## src/rtl/cu_cache_request_generator_pkg.sv

```systemverilog
// Shared cache front-end types plus the request generator's state and descriptor typedefs.
// Request, payload and FIFO-state layouts mirror the cache wrapper's request port.
package PKG_CACHE;

  localparam int CACHE_FRONTEND_ADDR_W = 32;
  localparam int CACHE_FRONTEND_DATA_W = 32;
  localparam int CACHE_META_W          = 16;
  localparam int CACHE_GEN_COUNT_W     = 32;

  typedef struct packed {
    logic                                 valid;
    logic [CACHE_FRONTEND_ADDR_W-1:0]     addr;
    logic [CACHE_FRONTEND_DATA_W-1:0]     wdata;
    logic [CACHE_FRONTEND_DATA_W/8-1:0]   wstrb;
  } CacheRequestIOB;

  typedef struct packed {
    CacheRequestIOB                       iob;
    logic [CACHE_META_W-1:0]              meta;
    logic [CACHE_FRONTEND_DATA_W-1:0]     data;
  } CacheRequestPayload;

  typedef struct packed {
    logic               valid;
    CacheRequestPayload payload;
  } CacheRequest;

  typedef struct packed {
    logic full;
    logic empty;
    logic prog_full;
    logic rd_rst_busy;
    logic wr_rst_busy;
  } FIFOStateSignalsOutput;

  typedef enum logic [2:0] {
    IDLE,
    SETUP,
    ISSUE,
    DRAIN,
    DONE
  } CacheGeneratorState;

  typedef struct packed {
    logic [CACHE_FRONTEND_ADDR_W-1:0]     base;
    logic [CACHE_GEN_COUNT_W-1:0]         count;
    logic [CACHE_FRONTEND_ADDR_W-1:0]     stride;
    logic                                 op;
    logic [CACHE_FRONTEND_DATA_W-1:0]     wdata;
    logic [CACHE_FRONTEND_DATA_W/8-1:0]   wstrb;
    logic [CACHE_META_W-1:0]              meta;
  } CacheGeneratorDescriptor;

endpackage

```

## src/rtl/cu_cache_request_generator.sv

```systemverilog
// Descriptor-driven request generator feeding the compute-unit cache request port.
// Issues one strided request per cycle under FIFO and outstanding-budget throttling.
module cu_cache_request_generator
  import PKG_CACHE::*;
#(
  parameter int MAX_OUTSTANDING = 16,
  parameter int COUNT_W         = CACHE_GEN_COUNT_W,
  parameter int ADDR_W          = CACHE_FRONTEND_ADDR_W,
  parameter int DATA_W          = CACHE_FRONTEND_DATA_W
) (
  input  logic                  ap_clk,
  input  logic                  areset,
  input  logic                  start_in,
  input  logic [ADDR_W-1:0]     base_addr_in,
  input  logic [COUNT_W-1:0]    count_in,
  input  logic [ADDR_W-1:0]     stride_in,
  input  logic                  op_write_in,
  input  logic [DATA_W-1:0]     wdata_in,
  input  logic [DATA_W/8-1:0]   wstrb_in,
  input  logic [CACHE_META_W-1:0] meta_in,
  input  logic                  fifo_setup_signal_in,
  input  FIFOStateSignalsOutput fifo_request_signals_in,
  input  logic                  response_valid_in,
  output CacheRequest           request_out,
  output logic                  busy_out,
  output logic                  done_out,
  output logic                  error_out,
  output logic [COUNT_W-1:0]    issued_count_out,
  output logic [COUNT_W-1:0]    completed_count_out
);

  localparam int OUT_W = $clog2(MAX_OUTSTANDING) + 1;
  localparam logic [OUT_W-1:0] MAX_OUT_Q = OUT_W'(MAX_OUTSTANDING);

  CacheGeneratorState      state_q, state_d;
  CacheGeneratorDescriptor desc_q, desc_d;
  CacheRequest             request_q, request_d;
  logic [ADDR_W-1:0]       addr_q, addr_d;
  logic [COUNT_W-1:0]      issued_q, issued_d;
  logic [COUNT_W-1:0]      completed_q, completed_d;
  logic [OUT_W-1:0]        outstanding_q, outstanding_d;
  logic                    error_q, error_d;

  logic                    issue;
  logic                    resp_ok;
  logic [COUNT_W-1:0]      remaining;
  logic                    fifo_unused;

  assign remaining   = desc_q.count - issued_q;
  assign resp_ok     = response_valid_in && (outstanding_q != '0);
  assign fifo_unused = ^{fifo_request_signals_in.full, fifo_request_signals_in.empty,
                         fifo_request_signals_in.rd_rst_busy, fifo_request_signals_in.wr_rst_busy};

  always_comb begin
    state_d       = state_q;
    desc_d        = desc_q;
    addr_d        = addr_q;
    issued_d      = issued_q;
    completed_d   = completed_q;
    outstanding_d = outstanding_q;
    error_d       = error_q;
    request_d     = '0;
    issue         = 1'b0;

    case (state_q)
      IDLE: begin
        if (start_in) begin
          desc_d.base   = base_addr_in;
          desc_d.count  = count_in;
          desc_d.stride = stride_in;
          desc_d.op     = op_write_in;
          desc_d.wdata  = wdata_in;
          desc_d.wstrb  = wstrb_in;
          desc_d.meta   = meta_in;
          issued_d      = '0;
          completed_d   = '0;
          outstanding_d = '0;
          error_d       = 1'b0;
          state_d       = SETUP;
        end
      end
      SETUP: begin
        addr_d = desc_q.base;
        if (desc_q.count == '0) begin
          state_d = DONE;
        end else if (!fifo_setup_signal_in) begin
          state_d = ISSUE;
        end
      end
      ISSUE: begin
        issue = (remaining != '0) && (outstanding_q < MAX_OUT_Q) &&
                !fifo_request_signals_in.prog_full && !fifo_setup_signal_in;
        if (issue && (remaining == COUNT_W'(1))) begin
          state_d = DRAIN;
        end
      end
      DRAIN: begin
        if ((outstanding_q == '0) && (completed_q == desc_q.count)) begin
          state_d = DONE;
        end
      end
      DONE:    state_d = IDLE;
      default: state_d = IDLE;
    endcase

    if (issue) begin
      request_d.valid               = 1'b1;
      request_d.payload.iob.valid   = 1'b1;
      request_d.payload.iob.addr    = addr_q;
      request_d.payload.iob.wdata   = desc_q.op ? desc_q.wdata : '0;
      request_d.payload.iob.wstrb   = desc_q.op ? desc_q.wstrb : '0;
      request_d.payload.meta        = desc_q.meta;
      addr_d                        = addr_q + desc_q.stride;
      issued_d                      = issued_q + COUNT_W'(1);
    end

    // Issue and response in the same cycle cancel out on the budget.
    case ({issue, resp_ok})
      2'b10:   outstanding_d = outstanding_q + OUT_W'(1);
      2'b01:   outstanding_d = outstanding_q - OUT_W'(1);
      default: outstanding_d = outstanding_d;
    endcase

    if (resp_ok) begin
      completed_d = completed_q + COUNT_W'(1);
    end
    if (response_valid_in && (outstanding_q == '0)) begin
      error_d = 1'b1;
    end
  end

  always_ff @(posedge ap_clk) begin
    if (areset) begin
      state_q       <= IDLE;
      desc_q        <= '0;
      request_q     <= '0;
      addr_q        <= '0;
      issued_q      <= '0;
      completed_q   <= '0;
      outstanding_q <= '0;
      error_q       <= 1'b0;
    end else begin
      state_q       <= state_d;
      desc_q        <= desc_d;
      request_q     <= request_d;
      addr_q        <= addr_d;
      issued_q      <= issued_d;
      completed_q   <= completed_d;
      outstanding_q <= outstanding_d;
      error_q       <= error_d;
    end
  end

  assign request_out         = request_q;
  assign busy_out            = (state_q == SETUP) || (state_q == ISSUE) || (state_q == DRAIN);
  assign done_out            = (state_q == DONE);
  assign error_out           = error_q;
  assign issued_count_out    = issued_q;
  assign completed_count_out = completed_q;

endmodule
```

## config.mk

```make
export PLATFORM = asap7
export DESIGN_NAME = cu_cache_request_generator
export DESIGN_NICKNAME = d
export VERILOG_FILES = /design/src/rtl/cu_cache_request_generator_pkg.sv /design/src/rtl/cu_cache_request_generator.sv
export SDC_FILE = /design/constraint.sdc
export NUM_CORES = 1
export LEC_CHECK = 0
export ABC_AREA = 1
export BUFFER_PORTS_ARGS = -buffer_cell BUFx2_ASAP7_75t_R
export CAP_MARGIN = 20
export CORE_MARGIN = 1.2
export CORE_UTILIZATION = 25
export CORNER = BC
export CTS_BUF_LIST = BUFx16f_ASAP7_75t_R
export CTS_CLUSTER_DIAMETER = 25
export DETAILED_ROUTE_END_ITERATION = 16
export PLACE_DENSITY = 0.53
export REMOVE_ABC_BUFFERS = 1
export SYNTH_ARGS = -nofsm -noshare
export SYNTH_HDL_FRONTEND = slang
export SYNTH_SLANG_ARGS = --single-unit
```

## constraint.sdc

```tcl
# times in ps, capacitances in fF
create_clock -name ap_clk -period 1092 [get_ports ap_clk]
set_input_delay 218.4 -clock ap_clk [delete_from_list [all_inputs] [get_ports ap_clk]]
set_output_delay 218.4 -clock ap_clk [all_outputs]
set_load 5 [all_outputs]
```

[Yosys cells after proc, flatten, opt, wreduce, memory -nomap -nowiden]
Cells that the tools add are included.
Storage, ports and cells
  bits in registers: 372
  output and inout bits: 185
  logic and storage cells: 96
Cells by class
  $add $sub $neg: 6
  $lt $le $gt $ge: 1
  equality and inequality tests: 12
  multiplexer cells: 22
  bitwise gates (word level): 2
  reductions and logical operators: 33
Operator list (count)
  two-way mux 32 bit: 7
  two-way mux 86 bit: 1
  adder 32 x 1 -> 32 bit, second input constant: 2
  adder 32 bit: 1
  equality test 32 x 1 -> 1 bit, second input constant: 1
  equality test 32 bit: 1
  zero test 32 bit: 1
  nonzero test 32 bit: 1
  subtractor 32 bit: 1
  two-way mux 3 bit: 5
  nonzero test 2 bit: 7
  one-hot mux 3 bit (4 select lines): 1
  two-way mux 5 bit: 2
  one-hot mux 5 bit (2 select lines): 1
  AND reduction 2 bit: 5
  logical AND 1 bit: 7
  equality test 3 x 2 -> 1 bit, second input constant: 2
  != test 2 bit, second input constant: 3
  nonzero test 3 bit: 2
  adder 5 x 1 -> 5 bit, second input constant: 1
  zero test 5 bit: 1
  less-than comparator 5 bit, second input constant: 1
  nonzero test 5 bit: 1
  subtractor 5 x 1 -> 5 bit, second input constant: 1
  other kinds (14): 20

[Longest topological paths before layout]
Gate-level depths: netlist (run 1).
  depth in word-level cells: 9
  depth in mapped cells: 26
  mapped depth without buffers: 25

[Worst setup path after synthesis (run 1)]
OpenSTA, ideal clock, no wires.
  path type: flip-flop to flip-flop
  from: register issued_q[0] (netlist: issued_count_out[0])
  to: register outstanding_q[3]
  setup time: 7.0 ps
  arrival: 450.5 ps
  path slack: 634.5 ps
  stages on the path, launching flop included: 25
  clock period less this slack: 457.5 ps
  cells stage by stage: DFFHQNx1 BUFx2 INVx2 NAND2x1 FAx1 NOR3x1 OAI21x1 OAI21x1 NAND2x1 NAND2x1 XOR2x2 NOR2x1 NAND2x1 NOR2x1 NAND2x1 OAI21x1 OAI21x1 INVx2 FAx1 INVx1 FAx1 XOR2x2 NOR2x1 AO21x1 OA21x2
On the way
  word-level cells in the longest chain between the ends: 9
  elaborated cells between the ends (all ways): 12
Ends and longest elaborated chain
  start, declared: RTL line cu_cache_request_generator.sv:39  | logic [COUNT_W-1:0] issued_q, issued_d;
  start signal, assigned: RTL line cu_cache_request_generator.sv:147  | issued_q <= issued_d;
  subtractor 32 bit (*): RTL line cu_cache_request_generator.sv:49  | assign remaining = desc_q.count - issued_q;
  nonzero test 32 bit (*): RTL line cu_cache_request_generator.sv:91  | issue = (remaining != '0) && (outstanding_q < MAX_OUT_Q) &&
  logical AND 1 bit (*) (2 in series): RTL line cu_cache_request_generator.sv:91
  logical AND 1 bit (*): RTL line cu_cache_request_generator.sv:92  | !fifo_request_signals_in.prog_full && !fifo_setup_signal_in;
  two-way mux 1 bit (*): RTL line cu_cache_request_generator.sv:65  | case (state_q)
  equality test 2 x 1 -> 1 bit or equality test 2 bit (tied branches): RTL line cu_cache_request_generator.sv:118  | case ({issue, resp_ok})
  nonzero test 3 bit (no source line)
  AND reduction 2 bit (no source line)
  end signal, assigned: RTL line cu_cache_request_generator.sv:149  | outstanding_q <= outstanding_d;
  end, declared: RTL line cu_cache_request_generator.sv:41  | logic [OUT_W-1:0] outstanding_q, outstanding_d;
Mark *: on every way between the ends. The rest lies on a longest branch, timed or not.
A chain may end at the register's enable or synchronous reset.

[Worst setup path after layout (run 1)]
  from: register issued_q[0] (netlist: issued_count_out[0])
  to: register issued_q[24] (netlist: issued_count_out[24])
On the way
  word-level cells in the longest chain between the ends: 8
  elaborated cells between the ends (all ways): 11
Ends and longest elaborated chain (RTL line)
  subtractor 32 bit: cu_cache_request_generator.sv:49
  nonzero test 32 bit: cu_cache_request_generator.sv:91
  logical AND 1 bit (2 in series): cu_cache_request_generator.sv:91
  logical AND 1 bit: cu_cache_request_generator.sv:92
  two-way mux 1 bit: cu_cache_request_generator.sv:65
  nonzero test 2 bit (no source line)
  AND reduction 2 bit (no source line)
Several ways; a longest one is shown, not always the timed one.

==> results of run 1 <==
==> worst max-delay path, delay by kind of cell, from the launching register on <==
family / cells / cell delay [ps]
adder cells (fa/ha/maj): 1 / 41
buffers and inverters: 2 / 65
AO/OA/AOI/OAI: 3 / 91
AND/OR/NAND/NOR: 12 / 245
XOR/XNOR: 1 / 20
flip-flops: 1 / 55
==> cell type report <==
class                      count  area, um^2
timing repair buffer         320        23.9
inverter                     376        16.8
fill                        5602         866
multi-input combinational   1623         174
clock inverter                12        1.78
clock buffer                  25        8.02
tie                           32        1.40
sequential                   339        98.9
tap                          321        9.36
==> registers in the layout, indices dropped and copies added, names as in the netlist <==
| signal | count |
|---|---|
| completed_count_out | 32 |
| desc_q | 149 |
| outstanding_q | 5 |
| request_out | 85 |
| state_q | 3 |
| addr_q | 32 |
| error_out | 1 |
| issued_count_out | 32 |
==> layer usage <==
| layer | wire length (um) | global-route usage, % |
|---|---|---|
| M5 | 363 | 1.84 |
| M3 | 3920 | 13.9 |
| M4 | 751 | 2.81 |
| M2 | 3530 | 16.6 |
| M6 | 0 | 0 |
| M7 | 0 | 0 |
==> synthesized netlist by cell type, drive strengths merged (2+ instances only) <==
library cell,instances,area [um^2]
OAI22,10,1.46
NOR3,6,0.962
BUF,172,13.0
MAJ,2,0.262
AO221,6,0.875
INV,376,16.7
OR3,2,0.175
AND5,9,1.05
NOR2,279,25.3
XNOR2,57,9.14
AOI22,4,0.583
FA,7,1.43
NAND3,20,3.21
NAND2,305,27.5
OAI21,98,11.4
AOI211,8,1.40
DFFHQN,339,98.9
OA22,2,0.292
AO21,82,7.17
OA21,177,18.1
OR4,18,1.84
AND2,55,4.81
OR2,2,0.175
XOR2,101,16.2
OR5,2,0.233
AO22,8,1.05
AO32,17,1.98
OA211,96,11.2
AOI221,6,1.22
AOI21,124,14.5
AND3,105,9.19
AND4,15,1.53
==> cell families after synthesis <==
family                     after synthesis  share of synthesized area (%)
and+or+nand+nor                        818                           25.1
AOI/OAI and AO/OA                      638                           23.5
buffers and inverters                  548                           9.83
DFF                                    339                           32.6
xor gates and xnor gates               158                           8.37
adders and majority gates                9                          0.558
other                                    1                         0.0144
==> report_power, final <==
| group | internal [mW] | switching [mW] | leakage [nW] |
|---|---|---|---|
| registers | 0.615 | 0.0981 | 55.3 |
| clock network | 0.219 | 0.199 | 9.24 |
| logic | 0.543 | 0.747 | 147 |
| total | 1.38 | 1.04 | 212 |
==> worst paths after layout <==
kind	cells after the start	endpoint	start	slack, ps
max reg2reg	19	issued_count_out[24]	issued_count_out[0]	529
min reg2reg	1	request_out[52]	desc_q[20]	31
min	1	request_out[52]	desc_q[20]	31
max	19	issued_count_out[24]	issued_count_out[0]	529
==> metrics by stage <==
step / hold WS, ps / cell area [um^2]
2_1_floorplan: 37.7 / 291
3_3_place_gp: 38.0 / 324
3_5_place_dp: 38.2 / 325
4_1_cts: 30.7 / 334
5_1_grt: 34.2 / 334
6_report: 31.0 / 334
==> metrics.md, run 1 <==
| Metric | Value |
|---|---|
| TritonCTS clock tree | `built` |
| Worst Setup End Kind | `flip-flop` |
| Fraction of layout cells with a size suffix above 1 | `between 30% and 40%` |
| Status | `finished clean` |
| Setup Skew | `11.9 ps` |
| Placer Congestion | `between 0.5 and 0.6` |
| Resized cells post-CTS | `0` |
| Max-slew headroom | `roughly 11%` |
| Fin crit share | `51.6%` |
| Yosys reg bits | `between 300 and 400` |
| Commonest non-fill, non-tap cell in the layout | `INVx1` |
| Clock Sinks | `339` |
| Max FO, Critical Path | `38` |
| Starting density of the core | `between 20% and 30%` |
| Die area | `1380 um^2` |
| Remaining antenna violation count | `0` |
| Hold buffers post-CTS | `0` |
| Top cell by count, worst path | `NAND2x1` |
| Slowest cell on crit path | `NOR2x2` |
| Sequential area share after synthesis | `32.6%` |
| Synthesis-to-layout area growth | `10.4%` |
| Setup_tns | `0 ps` |
| Cell area after synthesis | `around 300 um^2` |
| Setup WS post-layout | `529 ps` |
| DIE HEIGHT | `37.2 um` |
| Clock latency on the worst-skew pair | `71 ps` |
| Critical Path AT | `slightly above 600 ps` |
| Post-Syn Instances | `2511` |
| Slew @ Worst Pin | `around 280 ps` |
| DRT Pass-1 Iters | `4` |
| Final Power | `roughly 2.4 mW` |
| Diodes inserted | `0` |
| Leakage power | `between 200 and 250 nW` |
| Setup CP Type | `reg2reg` |
| Final Hold Viols | `0` |
| # setup viols final | `0` |
| NumNets Final | `2880` |
| Crit path launch type | `flip-flop` |
| Power Density | `roughly 7200 nW/um^2` |
| Port bufs | `~310` |
| Vias in the first global route | `19300` |
| First-pass GRT wire length | `approximately 12000 um` |
| CP peak stage delay | `approximately 67 ps` |
| Max Fclk | `1.78 GHz` |
| CTS clk-pin slew, worst paths | `roughly 16 ps` |
| Die width | `~37 um` |
| Post-Place Cells | `between 3000 and 4000` |
| HPWL after DPL | `approximately 6600 um` |
| Core area | `approximately 1200 um^2` |
| Most frequent cells in the layout | `356 x INVx1, 339 x DFFHQNx1, 307 x BUFx2` |
| Final core utilization | `27.9%` |
| Total number of vias | `between 20000 and 25000` |
| Initial DRC Count | `around 320` |
| Worst EP required | `roughly 1100 ps` |
| Largest net degree at the start of global routing | `roughly 120` |
| DRT Wirelength | `8570 um` |
| Pre-CTS setup slack | `~520 ps` |
| Routed wire per std cell | `between 2 and 3 um` |
| Post-synth ARST share | `0%` |
| Syn Area/Cell | `about 0.12 um^2` |
| Worst-path cell chain | `INVx2 > NAND2x1 > FAx1 > NOR3x1 > OAI21x1 > OAI21x1 > NAND2x1 > NAND2x1 > XOR2x2 > NOR2x1 > NAND2x1 > NOR2x1 > NAND2x1 > OAI21x1 > NOR2x2 > BUFx3 > AND2x2 > NAND2x1 > AND3x1` |
| CTS buffer count | `22` |
| Root buf cell | `BUFx16f` |
| Final slew viol count | `0` |
| Post CTS Setup Buffer Count | `0` |
| Min-Delay Path Class | `reg2reg` |
| GRT overflow | `0` |
| Maxcap violations | `0` |
| Finished Layout Cells | `approximately 3000` |
| H-tree depth | `1` |
| Drc violations | `0` |
| Synth cell types | `40` |
| Global Route Usage Sum | `around 7%` |
| Maximum vdd drop | `~2.1 mV` |
| I/O pins | `344` |
| Minimum clock period | `about 560 ps` |
| RSZ-0062 raised after global routing | `no` |
| Yosys Warn Count | `1` |
| Main synth FF type | `DFFHQNx1` |
| Row cnt | `between 100 and 150` |
| Clock buffer depth | `3` |
| Via/cell ratio | `7.04` |
(Power assumes the default switching activity.)
==> run 2: changes to the inputs <==
==> constraint.sdc (replaced) <==
# times in ps, capacitances in fF
create_clock -name ap_clk -period 590 [get_ports ap_clk]
set_input_delay 118 -clock ap_clk [delete_from_list [all_inputs] [get_ports ap_clk]]
set_output_delay 118 -clock ap_clk [all_outputs]
set_load 5 [all_outputs]
==> metrics.md, run 2 (synthesized netlist as in run 1, its figures left out) <==
| Metric | Value |
|---|---|
| Status | `finished clean` |
| Row cnt | `128 (unchanged)` |
| DRT Pass-1 Iters | `4 (unchanged)` |
| Comb pwr share | `53.7% (+0.4 points)` |
| Hold buffers post-CTS | `0 (unchanged)` |
| Setup CP Type | `reg2reg` |
| Initial DRC Count | `363 (+12%)` |
| Sw Ratio | `43.7% (+0.55 points)` |
| Pre-CTS setup slack | `79.1 ps (-445 ps)` |
| Clock buffer depth | `3 (unchanged)` |
| DRT Wirelength | `8670 um (+1.2%)` |
| Most frequent cells in the layout | `356 x INVx1, 339 x DFFHQNx1, 307 x BUFx2` |
| Hold_ws | `32.1 ps (+1.10 ps)` |
| CTS clk-pin slew, worst paths | `16 ps (about the same)` |
| NumNets Final | `2889 (+0.31%)` |
| Die area | `1380 um^2 (unchanged)` |
| Min-Delay Path Depth | `1 (unchanged)` |
| Worst R2R End | `addr_q[25]` |
| Layout fillers | `5675 (+1.3%)` |
| Power Density | `13300 nW/um^2 (+84%)` |
| Vias in the first global route | `19700 (+2.0%)` |
| RSZ-0062 raised after global routing | `no` |
| Max Fclk | `1.95 GHz (+9.8%)` |
| R2R Path Start | `issued_count_out[0]` |
| Post CTS Setup Buffer Count | `0 (unchanged)` |
| Starting density of the core | `25.2% (unchanged)` |
| Final slew viol count | `0 (unchanged)` |
| Clock Sinks | `339 (unchanged)` |
| Fraction of layout cells with a size suffix above 1 | `33.3% (+0.27 points)` |
| Register-to-register setup slack | `77 ps (-452 ps)` |
| Synthesis-to-layout area growth | `10.5%` |
| TritonCTS clock tree | `built` |
| Core area | `1200 um^2 (unchanged)` |
| Commonest non-fill, non-tap cell in the layout | `INVx1` |
| Global Route Usage Sum | `7.31% (+0.13 points)` |
| Final Hold Viols | `0 (unchanged)` |
| Die width | `37.2 um (unchanged)` |
| Maxcap violations | `0 (unchanged)` |
| Critical Path AT | `562 ps (-54 ps)` |
| Min-Delay Path Class | `reg2reg` |
| First-pass GRT wire length | `12400 um (+1.8%)` |
| Via/cell ratio | `7.02 (-0.39%)` |
| Max FO, Critical Path | `18 (-53%)` |
| R2R cell count | `18 (-1)` |
| Slew @ Worst Pin | `286 ps (+1.66 ps)` |
| Setup Skew | `9.91 ps (-1.94 ps)` |
| Largest net degree at the start of global routing | `88 (-28%)` |
| Fin crit share | `87.0% (+35 points)` |
| Worst EP required | `639 ps (-506 ps)` |
| Sequential share of power | `29.6% (about the same)` |
| GRT overflow | `0 (unchanged)` |
| Setup WS post-layout | `76.8 ps (-452 ps)` |
| Minimum clock period | `513 ps (-50.1 ps)` |
| Routed wire per std cell | `2.83 um (+0.85%)` |
| # setup viols final | `0 (unchanged)` |
| Clock latency on the worst-skew pair | `69 ps (-2 ps)` |
| Port bufs | `307 (unchanged)` |
| Remaining antenna violation count | `0 (unchanged)` |
| Largest Register | `desc_q` |
| Drc violations | `0 (unchanged)` |
| Leakage power | `212 nW (+0.14%)` |
| Clock share of power | `16.7% (-0.6 points)` |
| Max FFs per register | `149 (unchanged)` |
| Psw | `1.95 mW (+87%)` |
| I/O pins | `344 (unchanged)` |
| Max-slew headroom | `10.6% (-0.52 points)` |
| Worst Setup End Kind | `flip-flop` |
| Total number of vias | `21500 (-0.028%)` |
| Hold Crit Start | `desc_q[20]` |
| Maximum vdd drop | `3.81 mV (+80%)` |
| DIE HEIGHT | `37.2 um (unchanged)` |
| Resized cells post-CTS | `0 (unchanged)` |
| Root buf cell | `BUFx16f` |
| H-tree depth | `1 (unchanged)` |
| HPWL after DPL | `6760 um (+1.7%)` |
| Placer Congestion | `0.572 (+1.3%)` |
| Pint | `2.51 mW (+83%)` |
| Diodes inserted | `0 (unchanged)` |
| CTS buffer count | `22 (unchanged)` |
| Crit path launch type | `flip-flop` |
| WHS Endpoint | `request_out[52]` |
run 2: cell type report:
class | instances | area (um^2) | share of cell area [%]
clock buffer | 22 | 7.06 | 2.11
clock inverter | 17 | 2.49 | 0.745
inverter | 376 | 16.8 | 5.02
multi-input combinational | 1623 | 174 | 52.1
sequential | 339 | 98.9 | 29.5
tap | 321 | 9.36 | 2.80
tie | 32 | 1.40 | 0.418
timing repair buffer | 329 | 24.6 | 7.35
run 2: worst max-delay path by stage:
stage / start / end / slack, ps / depth (start not counted)
after CTS: issued_count_out[0] / addr_q[25] / 73 / 18
after detailed placement: issued_count_out[0] / addr_q[25] / 79 / 18
after global routing: issued_count_out[0] / addr_q[25] / 53 / 18
after floorplan: start_in / completed_count_out[16] / -544 / 6
final: issued_count_out[0] / addr_q[25] / 77 / 18
after global placement: issued_count_out[0] / addr_q[25] / 84 / 18
run 2: power groups by stage:
stage               clock network [mW]  logic (mW)  registers [mW]
floorplan                            0        2.31            1.32
global placement                     0        2.39            1.35
detailed placement                   0        2.40            1.35
CTS                              0.761        2.40            1.32
global route                     0.789        2.51            1.33
finish                           0.746        2.40            1.32
run 2: metrics by stage:
step                power (mW)  instances  utilization (%)  instance area (um^2)  setup TNS, ps
finish                    4.46       3059             27.9                   335              0
global route              4.63       3059             27.9                   335              0
floorplan                 3.63       2370                -                   291         -89237
global placement          3.74       3020             27.1                   325              0
CTS                       4.48       3059             27.9                   335              0
detailed placement        3.75       3020             27.1                   325              0
run 2: worst max-delay path: stages (launching register included):
cell      delay (ps)
DFFHQNx1          54
INVx2             16
NAND2x1           14
FAx1              41
NOR3x1            26
OAI21x1           23
OAI21x1           21
AOI21x1           19
XOR2x2            25
NAND2x1           10
NOR2x1             9
NAND2x1           12
NOR2x1            15
AOI21x1           18
NAND2x2           31
NAND2x2           64
INVx2             45
AO21x1            26
AOI21x1            9
run 2: per-layer routing:
layer / wire length (um) / track usage (%) / share of wire, % / vias to the layer above
M7: 0 / 0 / 0 / -
M2: 3600 / 16.9 / 42 / 11900
M5: 405 / 2.02 / 4.7 / 0
M3: 3950 / 14.1 / 46 / 919
M4: 712 / 2.64 / 8.2 / 247
M1: - / - / - / 8433
M6: 0 / 0 / 0 / 0
